[src/rtl/mac_pkg.sv]
// mac_pkg: shared helpers for the multi-channel MAC.
// Signed saturating add and shift/round/saturate.
package mac_pkg;

  localparam int ST_EN    = 0;
  localparam int ST_BUSY  = 1;
  localparam int ST_MVAL  = 2;
  localparam int ST_STALL = 3;
  localparam int ST_OVF   = 4;

  typedef struct packed {
    logic        clip;
    logic [63:0] val;
  } sat_t;

  function automatic int ch_width(input int n);
    return (n <= 1) ? 1 : $clog2(n);
  endfunction

  // clamp a wide signed value into w signed bits
  function automatic sat_t clamp(
    input logic signed [64:0] s,
    input int                 w
  );
    logic signed [64:0] hi;
    logic signed [64:0] lo;
    sat_t               r;
    hi     = (65'sd1 <<< (w - 1)) - 65'sd1;
    lo     = -hi - 65'sd1;
    r.clip = 1'b0;
    r.val  = s[63:0];
    if (s > hi) begin
      r.clip = 1'b1;
      r.val  = hi[63:0];
    end else if (s < lo) begin
      r.clip = 1'b1;
      r.val  = lo[63:0];
    end
    return r;
  endfunction

  function automatic sat_t sat_add(
    input logic signed [63:0] a,
    input logic signed [63:0] b,
    input int                 w
  );
    logic signed [64:0] s;
    s = $signed({a[63], a}) + $signed({b[63], b});
    return clamp(s, w);
  endfunction

  // round half up, arithmetic shift, then clamp
  function automatic sat_t round_shift_sat(
    input logic signed [63:0] a,
    input int                 sh,
    input int                 ow
  );
    logic signed [64:0] h;
    logic signed [64:0] s;
    h = (sh > 0) ? (65'sd1 <<< (sh - 1)) : 65'sd0;
    s = $signed({a[63], a}) + h;
    s = s >>> sh;
    return clamp(s, ow);
  endfunction

endpackage

[src/rtl/mac_round_sat.sv]
// mac_round_sat: accumulator to narrow output word.
// Shift, round half up, saturate, report clipping.
module mac_round_sat
  import mac_pkg::*;
#(
  parameter int ACC_WIDTH = 48,
  parameter int OUT_WIDTH = 24,
  parameter int OUT_SHIFT = 17
) (
  input  logic signed [ACC_WIDTH-1:0] acc,
  output logic signed [OUT_WIDTH-1:0] data,
  output logic                        clip
);

  sat_t               r;
  logic signed [63:0] a64;
  logic               unused_hi;

  // widen, round and clamp in one pass
  always_comb begin
    a64  = 64'(acc);
    r    = round_shift_sat(a64, OUT_SHIFT, OUT_WIDTH);
    data = r.val[OUT_WIDTH-1:0];
    clip = r.clip;
  end

  assign unused_hi = ^r.val[63:OUT_WIDTH];

endmodule

[src/rtl/mac_unit_mc.sv]
// mac_unit_mc: time-multiplexed signed MAC with a
// per-channel accumulator bank and rounded output.
module mac_unit_mc
  import mac_pkg::*;
#(
  parameter int DATA_WIDTH      = 18,
  parameter int COEFF_WIDTH     = 18,
  parameter int ACC_WIDTH       = 48,
  parameter int NUM_CH          = 4,
  parameter int PIPELINE_STAGES = 3,
  parameter int OUT_WIDTH       = 24,
  parameter int OUT_SHIFT       = 17,
  localparam int CH_WIDTH       = ch_width(NUM_CH)
) (
  input  logic                          clk,
  input  logic                          rst,
  input  logic                          enable,
  input  logic signed [DATA_WIDTH-1:0]  s_data,
  input  logic signed [COEFF_WIDTH-1:0] s_coeff,
  input  logic [CH_WIDTH-1:0]           s_ch,
  input  logic                          s_first,
  input  logic                          s_last,
  input  logic                          s_valid,
  output logic                          s_ready,
  output logic signed [ACC_WIDTH-1:0]   m_acc,
  output logic signed [OUT_WIDTH-1:0]   m_data,
  output logic [CH_WIDTH-1:0]           m_ch,
  output logic                          m_sat,
  output logic                          m_valid,
  input  logic                          m_ready,
  output logic [15:0]                   status
);

  localparam int PW = DATA_WIDTH + COEFF_WIDTH;
  localparam int LS = PIPELINE_STAGES - 1;

  logic                 stall;
  logic                 adv;
  logic                 take;
  logic signed [PW-1:0] prod_in;

  logic signed [PW-1:0]       p_prod [PIPELINE_STAGES];
  logic [CH_WIDTH-1:0]        p_ch   [PIPELINE_STAGES];
  logic [PIPELINE_STAGES-1:0] p_first;
  logic [PIPELINE_STAGES-1:0] p_last;
  logic [PIPELINE_STAGES-1:0] p_valid;

  logic signed [ACC_WIDTH-1:0] bank [NUM_CH];
  logic [NUM_CH-1:0]           ovf;

  logic [CH_WIDTH-1:0]         t_ch;
  logic signed [ACC_WIDTH-1:0] t_prod;
  logic signed [ACC_WIDTH-1:0] t_cur;
  logic signed [ACC_WIDTH-1:0] nacc;
  logic                        novf;
  logic                        fire;
  sat_t                        sa;
  logic signed [OUT_WIDTH-1:0] r_data;
  logic                        r_clip;
  logic                        unused_hi;

  assign stall   = m_valid && !m_ready;
  assign adv     = enable && !stall;
  assign s_ready = adv && !rst;
  assign take    = s_valid && s_ready &&
                   (int'(s_ch) < NUM_CH);
  assign prod_in = PW'(s_data) * PW'(s_coeff);

  // product pipeline: stage 0 captures, rest shift
  always_ff @(posedge clk) begin
    if (rst) begin
      p_valid <= '0;
      p_first <= '0;
      p_last  <= '0;
      for (int i = 0; i < PIPELINE_STAGES; i++) begin
        p_prod[i] <= '0;
        p_ch[i]   <= '0;
      end
    end else if (adv) begin
      p_valid[0] <= take;
      p_first[0] <= s_first;
      p_last[0]  <= s_last;
      p_prod[0]  <= prod_in;
      p_ch[0]    <= s_ch;
      for (int i = 1; i < PIPELINE_STAGES; i++) begin
        p_valid[i] <= p_valid[i-1];
        p_first[i] <= p_first[i-1];
        p_last[i]  <= p_last[i-1];
        p_prod[i]  <= p_prod[i-1];
        p_ch[i]    <= p_ch[i-1];
      end
    end
  end

  assign t_ch   = p_ch[LS];
  assign fire   = adv && p_valid[LS];
  assign t_prod = ACC_WIDTH'(p_prod[LS]);
  assign t_cur  = bank[t_ch];

  // next accumulator value and sticky overflow
  always_comb begin
    sa = sat_add(64'(t_cur), 64'(t_prod), ACC_WIDTH);
    if (p_first[LS]) begin
      nacc = t_prod;
      novf = 1'b0;
    end else begin
      nacc = sa.val[ACC_WIDTH-1:0];
      novf = ovf[t_ch] | sa.clip;
    end
  end

  assign unused_hi = ^sa.val[63:ACC_WIDTH];

  // single-writer update of the addressed channel
  always_ff @(posedge clk) begin
    if (rst) begin
      ovf <= '0;
      for (int i = 0; i < NUM_CH; i++) begin
        bank[i] <= '0;
      end
    end else if (fire) begin
      bank[t_ch] <= nacc;
      ovf[t_ch]  <= novf;
    end
  end

  mac_round_sat #(
    .ACC_WIDTH (ACC_WIDTH),
    .OUT_WIDTH (OUT_WIDTH),
    .OUT_SHIFT (OUT_SHIFT)
  ) u_rs (
    .acc  (nacc),
    .data (r_data),
    .clip (r_clip)
  );

  // output register: load on last beat, clear on take
  always_ff @(posedge clk) begin
    if (rst) begin
      m_valid <= 1'b0;
      m_acc   <= '0;
      m_data  <= '0;
      m_ch    <= '0;
      m_sat   <= 1'b0;
    end else if (fire && p_last[LS]) begin
      m_valid <= 1'b1;
      m_acc   <= nacc;
      m_data  <= r_data;
      m_ch    <= t_ch;
      m_sat   <= novf | r_clip;
    end else if (m_valid && m_ready) begin
      m_valid <= 1'b0;
    end
  end

  // status word
  always_comb begin
    status                = '0;
    status[ST_EN]         = enable;
    status[ST_BUSY]       = |p_valid;
    status[ST_MVAL]       = m_valid;
    status[ST_STALL]      = stall;
    status[ST_OVF +: 8]   = 8'(ovf);
  end

endmodule

[config.mk]
export PLATFORM = asap7
export DESIGN_NAME = mac_unit_mc
export DESIGN_NICKNAME = d
export VERILOG_FILES = /design/src/rtl/mac_pkg.sv /design/src/rtl/mac_round_sat.sv /design/src/rtl/mac_unit_mc.sv
export SDC_FILE = /design/constraint.sdc
export NUM_CORES = 2
export LEC_CHECK = 0
export ABC_AREA = 1
export BUFFER_PORTS_ARGS = -buffer_cell BUFx2_ASAP7_75t_R
export CAP_MARGIN = 20
export CORE_MARGIN = 2
export CORE_UTILIZATION = 40
export CORNER = WC
export DETAILED_ROUTE_END_ITERATION = 6
export PLACE_DENSITY_LB_ADDON = 0.12
export SLEW_MARGIN = 0
export SYNTH_ARGS = -nofsm -noshare
export SYNTH_HDL_FRONTEND = slang
export SYNTH_SLANG_ARGS = --single-unit
[constraint.sdc]
# times in ps, capacitances in fF
create_clock -name clk -period 1390 [get_ports clk]
set_clock_uncertainty 5 [all_clocks]
set_input_delay 278 -clock clk [delete_from_list [all_inputs] [get_ports clk]]
set_output_delay 278 -clock clk [all_outputs]
set_load 3 [all_outputs]
==> results.yml <==
placed_design:
  port-buffer-count: 129
  postPlaceCellArea_sq_um: 552
  dp.cells: 5186
  dp_hpwl_microns: 9880
  place_congestion: 0.580
  post-place-ws_ps: -51.1
drt:
  drtPass1Iterations: 6
  drc: 0
  drtAntennaViolNets: 0
  post_drt_wl_per_cell_microns: 2.30
  via_count: 36200
  routed_via_density: 6.84
  wl_microns: 12200
  drt_iter0_markers: 773
floorplan:
  top_level_ports: 138
  die_area_sq_um: 1620
  initial_utilization: 0.405
  fp.dieH_microns: 40.3
  die_x_microns: 40.3
  rows: 133
  core_region_area_sq_um: 1300
setup_path:
  crit_path_max_fanout: 12
  worst-path-buf-inv: 9
  required_ps: 1493
  reg2reg_depth: 34
  ff2ff_setup_slack_ps: 14
  worstReg2RegStart: "p_ch[0][5]"
  worstSetupStartpointType: "register"
  r2r-end: "m_data[9]"
  slowest_delay_ps: 114
  path_class: "reg2reg"
  crit_family: "simple AND/OR/NAND/NOR gates"
  cp_data_arrival_time_ps: 1479
  endpoint_kind: "register"
  slowest_stage: "DFFHQNx3"
sta:
  tightest_slew_ps: 257
  postLayoutSetupSlackWorst_ps: 13.7
  hold_viol_final: 0
  maxSlewViolCount: 0
  period_share: 0.990
  maxSlewHeadroom: 0.196
  setup_viol: 0
  fmax_mhz: 727
  rsz0062_at_grt: "yes"
  layout_min_cycle_time_ps: 1376
yosys:
  synth.area.top_cells: "DFFHQNx1, FAx1, INVx1"
  yosys_warnings: 1
  syn_area_sq_um: 526
  synth.largest_area_cell: "DFFHQNx1"
  ys_ff_latch: 395
  netlist-cell-type-count: 43
  syn_avg_cell_area_sq_um: 0.113
  synthDominantCellAreaShare: 0.219
  ys_seq_area_frac: 0.219
  synthCells: 4636
clock_network:
  path_clk_slew_ps: 24
  cts_max_path_buffers: 3
  htreeDepth: 1
  clkSinkCount: 395
  clock-root-buffer: "BUFx8"
  cts_buffers: 23
  clk-insertion-delay-late_ps: 141
  cts_hold_buf: 0
  cts_tree: "built"
layout:
  layout_commonest_cell: "INVx1"
  seqCellArea_sq_um: 115
  diodes: 0
  final_area_sq_um: 572
  drive_gt1_frac: 0.314
  layout.nets: 5284
  final_cell_mix: "INVx1, BUFx2, AND2x2"
  area_growth_pct: 8.78
  final_cells: 5292
  multi_input_area_sq_um: 332
  nFillCells: 7067
global_route:
  first_global_vias: 32500
  gr-total-overflow: 0
  grt_max_degree: 80
  grt_pass1_wl_microns: 18400
  grt_usage: 0.0881
worst_hold_path:
  min_path_cells: 1
  worstHoldEndpoint: "p_prod[0][36]"
  min_path_type: "reg2reg"
  min-delay-start: "p_prod[0][0]"
power:
  ir_drop_mv: 3.11
  power_density_nw_per_um2: 3980
  total_leakage_power_nw: 7260
outcome:
  status: "finished clean"
run:
  max_cap_viol_count: 0
-- final cells by class --
cell class,count,area share
multi-input combinational,2788,0.581
sequential,395,0.201
timing repair buffer,687,0.100
inverter,1037,0.0804
tap,333,0.0170
clock buffer,33,0.0164
clock inverter,9,0.00285
tie,8,0.000612
timing repair inverter,2,0.000357
-- synth_stat cells (all sizes together) --
library cell	count
AND4	3
OA31	1
XOR2	202
AND3	19
INV	1037
XNOR2	21
OR3	15
BUF	415
NOR3	10
AO21	103
NOR2	414
AOI221	4
AND2	403
OAI22	37
AO32	174
OA21	85
OR2	24
DFFHQN	395
OR5	1
NAND2	325
FA	297
MAJ	7
AO221	6
AOI21	216
AOI211	1
AOI22	23
OAI21	226
NAND3	38
TIELO	1
AO22	133
-- sequential cells by signal, indices dropped and copies added, names as in the netlist --
register / flops
ovf: 4
p_first: 3
p_valid: 3
p_last: 3
m_data: 24
p_prod: 108
m_sat: 1
p_ch: 6
m_acc: 48
m_valid: 1
bank: 192
m_ch: 2
-- worst max-delay path by stage --
stage                     start             to  slack [ps]  cells past startpoint
finish               p_ch[0][5]      m_data[9]          14                     34
CTS                  p_ch[0][4]      m_data[8]           2                     33
detailed placement    s_data[9]  p_prod[0][34]         -51                     25
global placement    s_coeff[12]  p_prod[0][35]         -41                     26
floorplan             s_data[3]  p_prod[0][35]           3                     26
global route         p_ch[0][4]      m_data[7]         -42                     36
-- cell families after synthesis --
family	Yosys count	synth area share
AND/OR/NAND/NOR	1252	0.220
adder cells (fa/ha/maj)	304	0.117
AO/OA/AOI/OAI	1009	0.224
other	1	0.0000832
XOR/XNOR	223	0.0681
flip-flops	395	0.219
buffers and inverters	1452	0.151
-- power breakdown --
group	switching, mW	internal (mW)	leakage, nW
clock	0.100	0.116	220
sequential	0.00425	0.298	1000
combinational	0.789	0.965	6030
total	0.893	1.38	7260
-- through the flow --
stage | hold WS [ps] | util | total power [mW] | setup TNS, ps
global placement | 72.8 | 0.425 | 2.08 | -405
CTS | 67.6 | 0.434 | 2.30 | 0
detailed placement | 72.9 | 0.425 | 2.09 | -737
finish | 67.5 | 0.440 | 2.28 | 0
global route | 70.1 | 0.440 | 2.40 | -876
floorplan | 70.4 | - | 1.80 | 0
-- routing by layer --
layer | GRT usage | wire [microns]
M2 | 0.227 | 5360
M3 | 0.180 | 5930
M4 | 0.0111 | 745
M5 | 0.00748 | 116
M6 | 0 | 0
M7 | 0 | 0
-- repair_timing --
action,CTS,global route
gates cloned,2,5
endpoints found under the hold margin,0,0
pin swaps,6,67
resized for setup,19,64
setup endpoints to repair,24,24
setup buffers,8,49
No activity file was read; power rests on OpenSTA's default activity.
